$ cat config.mk
export PLATFORM = asap7
export DESIGN_NAME = tree_node_dispatch
export DESIGN_NICKNAME = d
export VERILOG_FILES = /design/src/rtl/tree_node_pkg.sv /design/src/rtl/tree_node_dispatch_lane.sv /design/src/rtl/tree_node_dispatch.sv
export SDC_FILE = /design/constraint.sdc
export NUM_CORES = 1
export LEC_CHECK = 0
export ABC_CLOCK_PERIOD_IN_PS = 381
export CAP_MARGIN = 20
export CORE_MARGIN = 1
export CORE_UTILIZATION = 55
export CORNER = BC
export DETAILED_ROUTE_END_ITERATION = 12
export DONT_BUFFER_PORTS = 1
export PLACE_DENSITY = 0.84
export SLEW_MARGIN = 5
export SYNTH_ARGS = -nofsm -noshare
export SYNTH_HDL_FRONTEND = slang
export SYNTH_HIERARCHICAL = 1
export SYNTH_MINIMUM_KEEP_SIZE = 0
export SYNTH_SLANG_ARGS = --single-unit
$ cat constraint.sdc
# times in ps, capacitances in fF
create_clock -name clk -period 381 [get_ports clk]
set_input_delay 38.1 -clock clk [delete_from_list [all_inputs] [get_ports clk]]
set_output_delay 38.1 -clock clk [all_outputs]
set_load 5 [all_outputs]
$ cat src/rtl/tree_node_pkg.sv
// Shared types and helpers for the tree_node_dispatch hierarchy node.
package tree_node_pkg;

  // Widest lane count a node may be built with; pointers and request
  // vectors are padded to this width inside the round-robin helper.
  localparam int MAX_CH = 16;

  typedef enum logic [1:0] {
    IDLE = 2'd0,
    RUN  = 2'd1,
    DONE = 2'd2
  } lane_st_e;

  typedef struct packed {
    logic       found;
    logic [3:0] idx;
  } rr_pick_t;

  // First set bit of req at or after ptr, searching upward and wrapping
  // at n. Used both to pick an idle lane for dispatch and a done lane
  // for collection, so the two arbiters behave identically.
  function automatic rr_pick_t rr_first(input logic [MAX_CH-1:0] req,
                                        input logic [3:0]        ptr,
                                        input int                n);
    rr_pick_t pick;
    int       j;
    pick.found = 1'b0;
    pick.idx   = 4'd0;
    for (int k = 0; k < MAX_CH; k++) begin
      j = int'(ptr) + k;
      j = (j >= n) ? (j - n) : j;
      if ((k < n) && !pick.found && req[j[3:0]]) begin
        pick.found = 1'b1;
        pick.idx   = j[3:0];
      end
    end
    return pick;
  endfunction

endpackage

$ cat src/rtl/tree_node_dispatch_lane.sv
// One child worker lane: IDLE -> RUN (countdown) -> DONE (hold result).
module tree_node_lane
  import tree_node_pkg::*;
#(
  parameter int DATA_W = 16,
  parameter int CNT_W  = 8
) (
  input  logic              clk,
  input  logic              rst,
  input  logic              start,
  input  logic [DATA_W-1:0] start_data,
  input  logic [CNT_W-1:0]  start_cycles,
  input  logic              collect,
  output lane_st_e          state,
  output logic [DATA_W-1:0] result
);

  lane_st_e          state_r;
  logic [CNT_W-1:0]  cnt_r;
  logic [DATA_W-1:0] result_r;
  logic [CNT_W-1:0]  eff_cycles_s;

  // A zero budget is run as a one-cycle budget.
  always_comb begin
    if (start_cycles == {CNT_W{1'b0}}) begin
      eff_cycles_s = {{(CNT_W-1){1'b0}}, 1'b1};
    end else begin
      eff_cycles_s = start_cycles;
    end
  end

  // Lane state machine, countdown and result capture.
  always_ff @(posedge clk or posedge rst) begin
    if (rst) begin
      state_r  <= IDLE;
      cnt_r    <= {CNT_W{1'b0}};
      result_r <= {DATA_W{1'b0}};
    end else begin
      case (state_r)
        IDLE: begin
          if (start) begin
            state_r  <= RUN;
            cnt_r    <= eff_cycles_s;
            // Result is fixed at dispatch; it wraps modulo 2^DATA_W.
            result_r <= start_data + DATA_W'(eff_cycles_s);
          end
        end
        RUN: begin
          cnt_r <= cnt_r - {{(CNT_W-1){1'b0}}, 1'b1};
          if (cnt_r <= {{(CNT_W-1){1'b0}}, 1'b1}) begin
            state_r <= DONE;
          end
        end
        DONE: begin
          if (collect) begin
            state_r <= IDLE;
          end
        end
        default: begin
          state_r <= IDLE;
        end
      endcase
    end
  end

  assign state  = state_r;
  assign result = result_r;

endmodule

$ cat src/rtl/tree_node_dispatch.sv
// Hierarchy node: round-robin fan-out of work items to NUM_CH lanes and
// round-robin fan-in of their results onto one registered output.
module tree_node_dispatch
  import tree_node_pkg::*;
#(
  parameter  int NUM_CH = 5,
  parameter  int DATA_W = 16,
  parameter  int CNT_W  = 8,
  localparam int CH_W   = $clog2(NUM_CH)
) (
  input  logic              clk,
  input  logic              rst,
  input  logic              in_valid,
  output logic              in_ready,
  input  logic [DATA_W-1:0] in_data,
  input  logic [CNT_W-1:0]  in_cycles,
  output logic              out_valid,
  input  logic              out_ready,
  output logic [DATA_W-1:0] out_data,
  output logic [CH_W-1:0]   out_ch,
  output logic [NUM_CH-1:0] busy_mask
);

  lane_st_e          lane_st_s  [NUM_CH];
  logic [DATA_W-1:0] lane_res_s [NUM_CH];

  logic [NUM_CH-1:0] idle_s;
  logic [NUM_CH-1:0] done_s;
  logic [NUM_CH-1:0] start_s;
  logic [NUM_CH-1:0] collect_s;

  logic [CH_W-1:0]   disp_ptr_r;
  logic [CH_W-1:0]   coll_ptr_r;
  rr_pick_t          disp_pick_s;
  rr_pick_t          coll_pick_s;
  logic [CH_W-1:0]   disp_idx_s;
  logic [CH_W-1:0]   coll_idx_s;
  logic              dispatch_s;
  logic              load_out_s;
  logic              take_s;

  logic              out_valid_r;
  logic [DATA_W-1:0] out_data_r;
  logic [CH_W-1:0]   out_ch_r;

  // Round-robin pointer advance: one past the winner, wrapping at NUM_CH.
  function automatic logic [CH_W-1:0] ptr_next(input logic [CH_W-1:0] p);
    if (p == CH_W'(NUM_CH - 1)) begin
      return {CH_W{1'b0}};
    end else begin
      return p + {{(CH_W-1){1'b0}}, 1'b1};
    end
  endfunction

  genvar g;
  generate
    for (g = 0; g < NUM_CH; g++) begin : g_lane
      tree_node_lane #(
        .DATA_W (DATA_W),
        .CNT_W  (CNT_W)
      ) u_lane (
        .clk          (clk),
        .rst          (rst),
        .start        (start_s[g]),
        .start_data   (in_data),
        .start_cycles (in_cycles),
        .collect      (collect_s[g]),
        .state        (lane_st_s[g]),
        .result       (lane_res_s[g])
      );
    end
  endgenerate

  // Per-lane idle/done flags decoded from the registered lane states.
  always_comb begin
    idle_s = {NUM_CH{1'b0}};
    done_s = {NUM_CH{1'b0}};
    for (int i = 0; i < NUM_CH; i++) begin
      idle_s[i] = (lane_st_s[i] == IDLE);
      done_s[i] = (lane_st_s[i] == DONE);
    end
  end

  assign in_ready  = |idle_s;
  assign busy_mask = ~idle_s;

  // Dispatch and collect arbitration; the two act on disjoint lanes
  // (IDLE vs DONE) so they never interfere within a cycle.
  always_comb begin
    disp_pick_s = rr_first(MAX_CH'(idle_s), 4'(disp_ptr_r), NUM_CH);
    coll_pick_s = rr_first(MAX_CH'(done_s), 4'(coll_ptr_r), NUM_CH);
    disp_idx_s  = disp_pick_s.idx[CH_W-1:0];
    coll_idx_s  = coll_pick_s.idx[CH_W-1:0];
    dispatch_s  = in_valid && in_ready && disp_pick_s.found;
    load_out_s  = !out_valid_r || out_ready;
    take_s      = load_out_s && coll_pick_s.found;
    start_s     = {NUM_CH{1'b0}};
    collect_s   = {NUM_CH{1'b0}};
    if (dispatch_s) begin
      start_s[disp_idx_s] = 1'b1;
    end else begin
      start_s = {NUM_CH{1'b0}};
    end
    if (take_s) begin
      collect_s[coll_idx_s] = 1'b1;
    end else begin
      collect_s = {NUM_CH{1'b0}};
    end
  end

  // Round-robin pointers for dispatch and collection.
  always_ff @(posedge clk or posedge rst) begin
    if (rst) begin
      disp_ptr_r <= {CH_W{1'b0}};
      coll_ptr_r <= {CH_W{1'b0}};
    end else begin
      if (dispatch_s) begin
        disp_ptr_r <= ptr_next(disp_idx_s);
      end
      if (take_s) begin
        coll_ptr_r <= ptr_next(coll_idx_s);
      end
    end
  end

  // Output register: reloads when empty or when the held result drains,
  // giving one result per cycle under continuous out_ready.
  always_ff @(posedge clk or posedge rst) begin
    if (rst) begin
      out_valid_r <= 1'b0;
      out_data_r  <= {DATA_W{1'b0}};
      out_ch_r    <= {CH_W{1'b0}};
    end else if (load_out_s) begin
      out_valid_r <= coll_pick_s.found;
      if (coll_pick_s.found) begin
        out_data_r <= lane_res_s[coll_idx_s];
        out_ch_r   <= coll_idx_s;
      end
    end
  end

  assign out_valid = out_valid_r;
  assign out_data  = out_data_r;
  assign out_ch    = out_ch_r;

endmodule

==> impl_metrics.ini, run 1 <==
[status]
outcome = complete, but fails checks
violations_in_the_final_reports = negative setup slack

[synthesis]
synth.yosys.seq_area_share = 0.2951
post_synth_instance_area_um2 = 200.4
distinct_cells_synth = 51
synth.yosys.warnings = 37
share_of_flip_flops_with_an_asynchronous_set_or_reset_after_synthesis = 1.000
synth-seq-cells = 156
syn_avg_cell_area_um2 = 0.1298
post_synth_top_flop = DFFASRHQNx1
syn_inst = 1544

[drt]
num_vias = 16210
firstDrtPassIters = 5
ant_nets = 0
m4_length_um = 799
totalWireLength_mm = 4.965
wl_m3_mm = 2.531
detail_route.wl_per_cell_um = 2.575
drt_first_iter_violations = 454
avgViaCountPerCell = 8.408
drc = 0
drt-m2-wl_mm = 1.542

[floorplan]
floorplan.initialDensity = 0.5563
placement_rows = 70
die_height_um = 21.09
design.die.area_um2 = 444.7
io_pins = 54
die_w_um = 21.09
floorplan.core_area_um2 = 360.3

[power]
fin_total_pwr_w = 0.003969
leakage_power_nw = 141.7
power.combinational.fraction = 0.675
proportion_of_total_power_due_to_net_switching = 0.4695
power_frac_seq = 0.184
clkPwrFrac = 0.141
internal-power_w = 0.002106
p_per_area_nw_per_um2 = 17650
power.ir.vdd_worst_v = 0.007729
power.net_switching_w = 0.001863

[placed_design]
gpl.final_weighted_congestion = 0.6168
detailedPlacementHpwl_mm = 3.330
numPortBuffers = 0

[sta]
final_max_slew_viol_count = 0
final_hold_violation_count = 0
finalClockSkew_ps = 4.880
worst_tran_pin_value_ps = 181.0
rsz_0062_raised_after_global_routing = true
timing.fmax_ghz = 2.614
timing.final.ws_setup_ps = -1.516
finalSetupViolations = 2
slew_headroom = 0.4344
final_worst_path_cycle_share = 1.004
fin_crit_ps = 382.5

[finish]
syn_to_final_growth_pct = 12.23
finish.utilization = 0.6243
final_layout_size_suffix_gt1_frac = 0.3328
antenna-diode-count = 0
design.final.nets = 1809

[cts]
sinks_on_the_clock_net = 156
tritoncts = built
htreeDepth = 4
clk_transition_reported_paths_ps = 14
cts-root-buf = BUFx4
ctsLongestPathBuffers = 2
worstSkewPairLatency_ps = 64
cts_buffers = 17

[worst_setup_path]
crit_required_ps = 429
arrival_ps = 431
worst-setup-path-type = flip-flop to flip-flop
worstSetupEndpointType = flip-flop
worstPathMaxFanout = 7
critical_path.startpoint_type = flip-flop

[global_routing]
grt.total_usage = 0.1339
grt.m4_usage = 0.03456
grt_max_degree = 37
final_global_route_overflow_total = 0
groute.layer.m2.usage = 0.3120
grt_pass1_vias = 13990
grt.m3_usage = 0.2835
grt-busiest-layer = M2
first_pass_grt_wire_length_mm = 7.508

[flow_run]
drv_cap = 0

[min_path]
worst_hold_path_type = input pin to asynchronous set/reset pin
[power by group through the flow]
stage          registers, W  clock network, W  logic [W]
6_report           0.000731          0.000559    0.00268
5_1_grt            0.000737          0.000576    0.00277
4_1_cts            0.000731          0.000558    0.00256
3_5_place_dp       0.000743                 0    0.00251
3_3_place_gp       0.000741                 0    0.00249
2_1_floorplan      0.000735                 0    0.00224
[stage by stage]
stage / instance area [um^2] / instances / worst slack, ps / hold slack (ps) / TNS, ps
2_1_floorplan: 209.1 / 1694 / -0.8916 / 37.27 / -1.783
6_report: 224.9 / 1928 / -1.516 / 1.412 / -2.674
3_3_place_gp: 213.5 / 1834 / 6.211 / 38.18 / 0
4_1_cts: 222.1 / 1904 / 2.045 / 0.2915 / 0
5_1_grt: 224.9 / 1928 / -8.425 / 0.2547 / -34.44
3_5_place_dp: 213.5 / 1834 / -0.8999 / 38.59 / -0.8999
[timing repair]
action / 4_1_cts / 5_1_grt
resized for setup: 3 / 16
setup endpoints to repair: 16 / 56
pin swaps: 1 / 20
setup buffers: 0 / 22
hold buffers: 39 / 0
hold endpoints to repair: 77 / 0
cloned: 0 / 2
[final timing paths]
| path | cells past startpoint | slack [ps] | to | startpoint |
|---|---|---|---|---|
| worst max-delay path | 16 | -2 | g_lane[1].u_lane/result[14]$_DFFE_PP0P_ | disp_ptr_r[1]$_DFFE_PP0P_ |
| worst min-delay path | 1 | 1 | g_lane[4].u_lane/result[10]$_DFFE_PP0P_ | rst |
| worst max register to register | 16 | -2 | g_lane[1].u_lane/result[14]$_DFFE_PP0P_ | disp_ptr_r[1]$_DFFE_PP0P_ |
| worst min register to register | 1 | 38 | g_lane[2].u_lane/result[0]$_DFFE_PP0P_ | g_lane[2].u_lane/result[0]$_DFFE_PP0P_ |
| max in group asynchronous | 2 | 324 | disp_ptr_r[1]$_DFFE_PP0P_ | rst |
| min in group clk | 3 | 3 | g_lane[0].u_lane/result[13]$_DFFE_PP0P_ | in_data[10] |
[synthesized netlist by cell type (43+ instances only)]
library cell	count	share of area
NOR2x1	56	0.024
OA21x2	61	0.031
AND4x1	56	0.029
AOI21x1	64	0.037
AO21x1	130	0.057
AOI211x1	53	0.046
INVx1	194	0.042
DFFASRHQNx1	156	0.30
NAND2x1	71	0.031
BUFx2	62	0.023
AND2x2	73	0.032
AND3x1	77	0.034
OR3x1	43	0.019
OR2x2	53	0.023
[cell type report]
type	instances	area, um^2
tie cells	156	6.823
inverters	196	9.010
fillers	1674	135.3
well taps	140	4.082
repair buffers	154	14.41
multi-input cells	1095	125.9
clock buffers	18	3.441
flip-flops and latches	156	59.14
clock inverters	13	2.158
[critical path: stages (launching register included)]
cell and delay [ps]:
DFFASRHQNx1 51, BUFx6f 19, BUFx3 18, AND3x1 20, OA211x2 22, AO21x1 12
AO32x1 22, AND4x2 31, AOI211x1 13, OA211x2 42, AND3x4 31, AND2x4 17
NAND2x2 10, BUFx6f 15, BUFx6f 13, AOI211x1 8, AOI211x1 14
[layer usage]
metal  part of all wire  vias to the layer above
M2                 0.31                     8769
M3                 0.51                     1560
M1                    -                     5759
M4                 0.16                      121
M7                    0                        -
M6              0.00020                        0
M5                0.018                        2
[sequential cells by signal, indices dropped and copies added, names as in the netlist]
signal                flops
coll_ptr_r                3
disp_ptr_r                3
g_lane.u_lane/cnt_r      40
g_lane.u_lane/result     80
g_lane.u_lane/state      10
out_ch                    3
out_data                 16
out_valid                 1
[layout by cell type (no fill, tap or decap), drive strengths merged, types with 36 or more instances in the layout]
cell,count
AOI21,64
AND2,74
NOR2,56
NAND2,72
OR2,61
BUF,172
XOR2,41
AO21,131
OA21,62
OA211,36
DFFASRHQN,156
OAI21,36
AND3,78
INV,205
AND4,68
OR3,43
TIEHI,156
AOI211,53
[kinds of logic (layout without fill, tap and decap cells)]
| family | count (synthesis) | count (layout) | synth area share |
|---|---|---|---|
| XOR/XNOR | 74 | 74 | 0.05936 |
| flip-flops | 156 | 156 | 0.2951 |
| AO/OA/AOI/OAI | 490 | 491 | 0.2984 |
| other | 6 | 156 | 0.001309 |
| AND/OR/NAND/NOR | 500 | 500 | 0.2401 |
| adder cells (fa/ha/maj) | 30 | 30 | 0.02146 |
| buffers and inverters | 288 | 381 | 0.08424 |
No activity file was read; power rests on OpenSTA's default activity.
==> run 2, diff against run 1 <==
--- a/config.mk
+++ b/config.mk
@@ -5,14 +5,14 @@
 export SDC_FILE = /design/constraint.sdc
 export NUM_CORES = 1
 export LEC_CHECK = 0
-export ABC_CLOCK_PERIOD_IN_PS = 381
+export ABC_CLOCK_PERIOD_IN_PS = 485
 export CAP_MARGIN = 20
 export CORE_MARGIN = 1
 export CORE_UTILIZATION = 55
 export CORNER = BC
 export DETAILED_ROUTE_END_ITERATION = 12
 export DONT_BUFFER_PORTS = 1
-export PLACE_DENSITY = 0.84
+export PLACE_DENSITY = 0.73
 export SLEW_MARGIN = 5
 export SYNTH_ARGS = -nofsm -noshare
 export SYNTH_HDL_FRONTEND = slang
==> constraint.sdc (replaced) <==
# times in ps, capacitances in fF
create_clock -name clk -period 485 [get_ports clk]
set_input_delay 48.5 -clock clk [delete_from_list [all_inputs] [get_ports clk]]
set_output_delay 48.5 -clock clk [all_outputs]
set_load 5 [all_outputs]
==> run 2 against run 1 <==
Effect of this change: the run now ends clean; global-route usage fell by 0.70 points; register-to-register slack improved by 24 ps; sequential power fell by 17%; non-clock buffer count fell by 91; critical path type unchanged; flip-flop and latch count did not move; via count fell by 5.5%; first-iteration DRC count fell by 2.6%; total power fell by 27%.
==> impl_metrics.ini, run 2 (synthesis results as in run 1) <==
[min_path]
holdCritStartpoint = in_cycles[5]
worst_hold_path_type = input pin to flip-flop

[finish]
antenna-diode-count = 0
syn_to_final_growth_pct = 6.424
n_fill_cell = 1875
finish.utilization = 0.5920
final_layout_size_suffix_gt1_frac = 0.2755
largest_register_ff_count = 80
most-common-layout-cells = 193 x INVx1, 156 x DFFASRHQNx1, 156 x TIEHIx1
commonest_non_fill_non_tap_cell_in_the_layout = INVx1
design.final.nets = 1717

[sta]
finalClockSkew_ps = 5.436
worst_tran_pin_value_ps = 181.6
final_hold_violation_count = 0
slew_headroom = 0.4324
timing.fmax_ghz = 2.162
final_max_slew_viol_count = 0
final_worst_path_cycle_share = 0.9536
fin_crit_ps = 462.5
final.setup.tns_ps = 0
finalSetupViolations = 0
rsz_0062_raised_after_global_routing = false

[drt]
detail_route.wl_per_cell_um = 2.536
num_vias = 15310
totalWireLength_mm = 4.653
drt_first_iter_violations = 442
drc = 0
ant_nets = 0
avgViaCountPerCell = 8.344
firstDrtPassIters = 4

[worst_setup_path]
crit_required_ps = 535
critical_path.reg2reg.startpoint = g_lane[2].u_lane/state[1]$_DFFE_PP0P_
worstSetupEndpointType = flip-flop
worst-setup-path-type = flip-flop to flip-flop
regToRegSetupSlack_ps = 23
critical_path.startpoint_type = flip-flop
arrival_ps = 512
worstPathMaxFanout = 12
critPathLaunch = g_lane[2].u_lane/state[1]$_DFFE_PP0P_

[global_routing]
first_pass_grt_wire_length_mm = 7.129
final_global_route_overflow_total = 0
grt_max_degree = 39
grt.total_usage = 0.1269
grt_pass1_vias = 13190

[floorplan]
floorplan.core_area_um2 = 360.3
die_height_um = 21.09
floorplan.initialDensity = 0.5563
design.die.area_um2 = 444.7
io_pins = 54
placement_rows = 70
die_w_um = 21.09

[cts]
cts_buffers = 17
ctsLongestPathBuffers = 2
htreeDepth = 4
worstSkewPairLatency_ps = 65
sinks_on_the_clock_net = 156
clk_transition_reported_paths_ps = 13
tritoncts = built
cts-root-buf = BUFx4
cts_setup_buffers = 0

[power]
power.ir.vdd_worst_v = 0.007818
leakage_power_nw = 128.9
p_per_area_nw_per_um2 = 13620

[status]
outcome = complete, no violations

[placed_design]
numPortBuffers = 0
gpl.final_weighted_congestion = 0.6152
detailedPlacementHpwl_mm = 3.272

[flow_run]
drv_cap = 0
-- run 2: area by class of cell --
class	count	area [um^2]	share of cell area
clock inverters	8	0.6853	0.003213
tie cells	156	6.823	0.03199
multi-input cells	1094	124.2	0.5823
flip-flops and latches	156	59.14	0.2773
well taps	140	4.082	0.01914
inverters	196	8.646	0.04054
repair buffers	63	5.351	0.02509
clock buffers	22	4.374	0.02051
-- run 2: metrics by stage --
stage | power, W | setup WS (ps) | std cells | hold slack (ps) | instance area (um^2)
6_report | 0.002905 | 22.50 | 1835 | 4.573 | 213.3
3_5_place_dp | 0.002421 | 36.97 | 1786 | 38.68 | 206.8
4_1_cts | 0.002887 | 8.243 | 1833 | 0.3799 | 213.1
3_3_place_gp | 0.002406 | 41.24 | 1786 | 38.35 | 206.8
2_1_floorplan | 0.002294 | 38.59 | 1694 | 37.27 | 207.0
5_1_grt | 0.002993 | 8.317 | 1835 | 1.001 | 213.3
-- run 2: critical path, stage by stage, from the launching register on --
cell	delay [ps]
DFFASRHQNx1	42
INVx1	21
NOR2x1	20
INVx1	30
OA211x2	28
AO21x1	14
AOI221x1	23
NOR3x1	24
AND4x1	33
AOI211x1	17
OA211x2	37
AND2x2	24
AND2x2	22
NAND2x2	22
BUFx3	28
AOI211x1	11
BUFx2	19
AOI211x1	9
BUFx2	15
-- run 2: timing repair --
action / 4_1_cts / 5_1_grt
hold buffers: 17 / 2
resized for setup: 0 / 2
endpoints found under the hold margin: 37 / 2
endpoints found under the setup margin: 0 / 1
-- run 2: layer usage --
| layer | track usage | share of wire | up-vias | wire length (um) |
|---|---|---|---|---|
| M7 | 0 | 0.00043 | - | 2 |
| M2 | 0.3119 | 0.36 | 8579 | 1671 |
| M6 | 0 | 0.00043 | 2 | 2 |
| M5 | 0.02285 | 0.017 | 6 | 78 |
| M3 | 0.2574 | 0.50 | 1089 | 2331 |
| M4 | 0.02692 | 0.12 | 60 | 566 |
| M1 | - | - | 5576 | - |
-- run 2: final timing paths --
| path | cells past startpoint | end |
|---|---|---|
| min in group asynchronous | 1 | g_lane[0].u_lane/result[13]$_DFFE_PP0P_ |
| hold reg to reg | 1 | g_lane[2].u_lane/result[9]$_DFFE_PP0P_ |
| setup reg to reg | 18 | g_lane[0].u_lane/result[11]$_DFFE_PP0P_ |
| hold / removal | 2 | g_lane[0].u_lane/cnt_r[5]$_DFFE_PP0P_ |
| setup / recovery | 18 | g_lane[0].u_lane/result[11]$_DFFE_PP0P_ |
| max in group asynchronous | 1 | g_lane[3].u_lane/state[1]$_DFFE_PP0P_ |
-- run 2: power breakdown --
part	switching, W	internal, W	total (W)	leakage (nW)
sequential	0.0000850	0.000522	0.000607	18.4
clock	0.000202	0.000262	0.000464	4.67
combinational	0.00107	0.000763	0.00183	106
total	0.00136	0.00155	0.00291	129
==> run 3, diff against run 2 <==
--- a/config.mk
+++ b/config.mk
@@ -7,6 +7,7 @@
 export LEC_CHECK = 0
 export ABC_CLOCK_PERIOD_IN_PS = 485
 export CAP_MARGIN = 20
+export CORE_ASPECT_RATIO = 1.5
 export CORE_MARGIN = 1
 export CORE_UTILIZATION = 55
 export CORNER = BC
==> constraint.sdc (replaced) <==
# times in ps, capacitances in fF
create_clock -name clk -period 485 [get_ports clk]
set_input_delay 97 -clock clk [delete_from_list [all_inputs] [get_ports clk]]
set_output_delay 97 -clock clk [all_outputs]
set_load 5 [all_outputs]
==> run 3 against run 2 <==
Effect of this change: fmax grew 0.62%; die area grew 0.35%; worst hold slack gained 33 ps; critical path depth shrank 3; worst setup slack gained 2.9 ps; critical path type unchanged; sequential share of layout area shrank 0.16 points; register-to-register slack gained 3 ps; routed wire length grew 4.4%; non-clock buffer count shrank 22; combinational power is essentially flat; highest routed layer unchanged; critical endpoint is now g_lane[1].u_lane/result[11]$_DFFE_PP0P_.
==> impl_metrics.ini, run 3 (synthesis results as in run 1) <==
[finish]
non_filler_instances = 1847
syn_to_final_growth_pct = 7.056
most-common-layout-cells = 194 x INVx1, 156 x DFFASRHQNx1, 156 x TIEHIx1
final_layout_size_suffix_gt1_frac = 0.2657
design.final.nets = 1695
antenna-diode-count = 0
n_fill_cell = 1987
commonest_non_fill_non_tap_cell_in_the_layout = INVx1
largest_register_ff_count = 80

[placed_design]
dp_slack_ps = 36.46
gpl.final_weighted_congestion = 0.6153
detailedPlacementHpwl_mm = 3.586
dp.cells = 1815
numPortBuffers = 0

[sta]
rsz_0062_raised_after_global_routing = false
final_worst_path_cycle_share = 0.9477
finalSetupViolations = 0
finalClockSkew_ps = 7.045
worst_tran_pin_value_ps = 181.4
final_max_slew_viol_count = 0
fin_crit_ps = 459.6
final_hold_violation_count = 0
final.setup.tns_ps = 0
slew_headroom = 0.4333
timing.final.ws_setup_ps = 25.37
timing.fmax_ghz = 2.176

[cts]
worstSkewPairLatency_ps = 62
postCtsResizedCells = 0
hold_buffers = 0
htreeDepth = 4
ctsLongestPathBuffers = 2
tritoncts = built
cts-root-buf = BUFx8
sinks_on_the_clock_net = 156
cts_setup_buffers = 0
cts_buffers = 17
clk_transition_reported_paths_ps = 11

[drt]
num_vias = 15260
drt_first_iter_violations = 356
totalWireLength_mm = 4.857
m4_length_um = 471
wl_m3_mm = 2.747
drc = 0
avgViaCountPerCell = 8.259
ant_nets = 0
detail_route.wl_per_cell_um = 2.630
drt-m2-wl_mm = 1.489
firstDrtPassIters = 4

[worst_setup_path]
critical_path.reg2reg.endpoint = g_lane[1].u_lane/result[11]$_DFFE_PP0P_
crit_required_ps = 529
worstPathMaxFanout = 13
crit_path_end = g_lane[1].u_lane/result[11]$_DFFE_PP0P_
worstRegToRegCells = 15
critical_path.startpoint_type = flip-flop
worstSetupEndpointType = flip-flop
regToRegSetupSlack_ps = 25
critical_path.reg2reg.startpoint = g_lane[2].u_lane/state[1]$_DFFE_PP0P_
arrival_ps = 504
critPathLaunch = g_lane[2].u_lane/state[1]$_DFFE_PP0P_
worst-setup-path-type = flip-flop to flip-flop

[floorplan]
die_height_um = 25.38
floorplan.core_area_um2 = 361.1
io_pins = 54
floorplan.initialDensity = 0.5550
die_w_um = 17.59
placement_rows = 86
design.die.area_um2 = 446.3

[global_routing]
grt_pass1_vias = 13760
first_pass_grt_wire_length_mm = 7.367
grt_max_degree = 39
final_global_route_overflow_total = 0
grt.total_usage = 0.1312

[power]
p_per_area_nw_per_um2 = 14130
fin_total_pwr_w = 0.003031
leakage_power_nw = 129.4
power.ir.vdd_worst_v = 0.009463

[min_path]
worst_hold_path_type = input pin to flip-flop

[status]
outcome = complete, no violations

[flow_run]
drv_cap = 0
-- run 3: changes by cell type in the layout (fill, tap and decap cells not counted), sizes merged --
cell	before	now
BUF	85	59
INV	204	209
CKINVDC	0	1
-- run 3: worst min path at each step --
| stage | from | end | slack, ps | cells past startpoint |
|---|---|---|---|---|
| after floorplan | g_lane[0].u_lane/result[9]$_DFFE_PP0P_ | g_lane[0].u_lane/result[9]$_DFFE_PP0P_ | 37 | 1 |
| after global placement | g_lane[2].u_lane/result[0]$_DFFE_PP0P_ | g_lane[2].u_lane/result[0]$_DFFE_PP0P_ | 39 | 1 |
| after detailed placement | g_lane[2].u_lane/result[0]$_DFFE_PP0P_ | g_lane[2].u_lane/result[0]$_DFFE_PP0P_ | 39 | 1 |
| after CTS | in_cycles[6] | g_lane[4].u_lane/cnt_r[6]$_DFFE_PP0P_ | 36 | 2 |
| after global routing | in_cycles[6] | g_lane[4].u_lane/cnt_r[6]$_DFFE_PP0P_ | 37 | 2 |
| final | in_cycles[6] | g_lane[4].u_lane/cnt_r[6]$_DFFE_PP0P_ | 38 | 2 |
-- run 3: area by class of cell --
class,instances,area (um^2),share of cell area
tie,156,6.823,0.03180
timing repair buffer,41,3.762,0.01753
multi-input combinational,1094,124.1,0.5786
inverter,196,8.631,0.04023
clock inverter,14,1.516,0.007067
sequential,156,59.14,0.2756
clock buffer,18,5.540,0.02582
tap,172,5.016,0.02338
-- run 3: per-stage QoR --
step	util	cell area, um^2	hold WS (ps)
after floorplan	-	207.0	37.27
after global placement	0.5746	207.5	38.65
after detailed placement	0.5746	207.5	38.68
after CTS	0.5942	214.6	36.42
after global routing	0.5942	214.6	36.55
final	0.5942	214.6	37.84
-- run 3: layer usage --
layer,GRT usage,vias to the layer above,part of all wire
M1,-,5534,-
M2,0.2681,8634,0.31
M3,0.3032,977,0.57
M4,0.02954,106,0.097
M5,0.03012,2,0.030
M6,0,2,0
M7,0,-,0.00041
-- run 3: worst max-delay path, cell delays in order, from the launching register on --
cell and delay, ps:
DFFASRHQNx1 42, INVx1 21, NOR2x1 20, INVx1 31, MAJx2 25, AO221x1 21
AO32x1 38, AND4x1 37, AOI211x1 17, OA211x2 36, AND3x1 28, AND2x2 24
NAND2x1 36, BUFx3 31, AOI211x1 12, AOI211x1 13
-- run 3: report_power, final --
group / leakage (nW) / internal (W) / switching [W]
logic: 104 / 0.000765 / 0.00107
clock network: 6.61 / 0.000348 / 0.000242
registers: 18.4 / 0.000523 / 0.0000791
total: 129 / 0.00164 / 0.00140
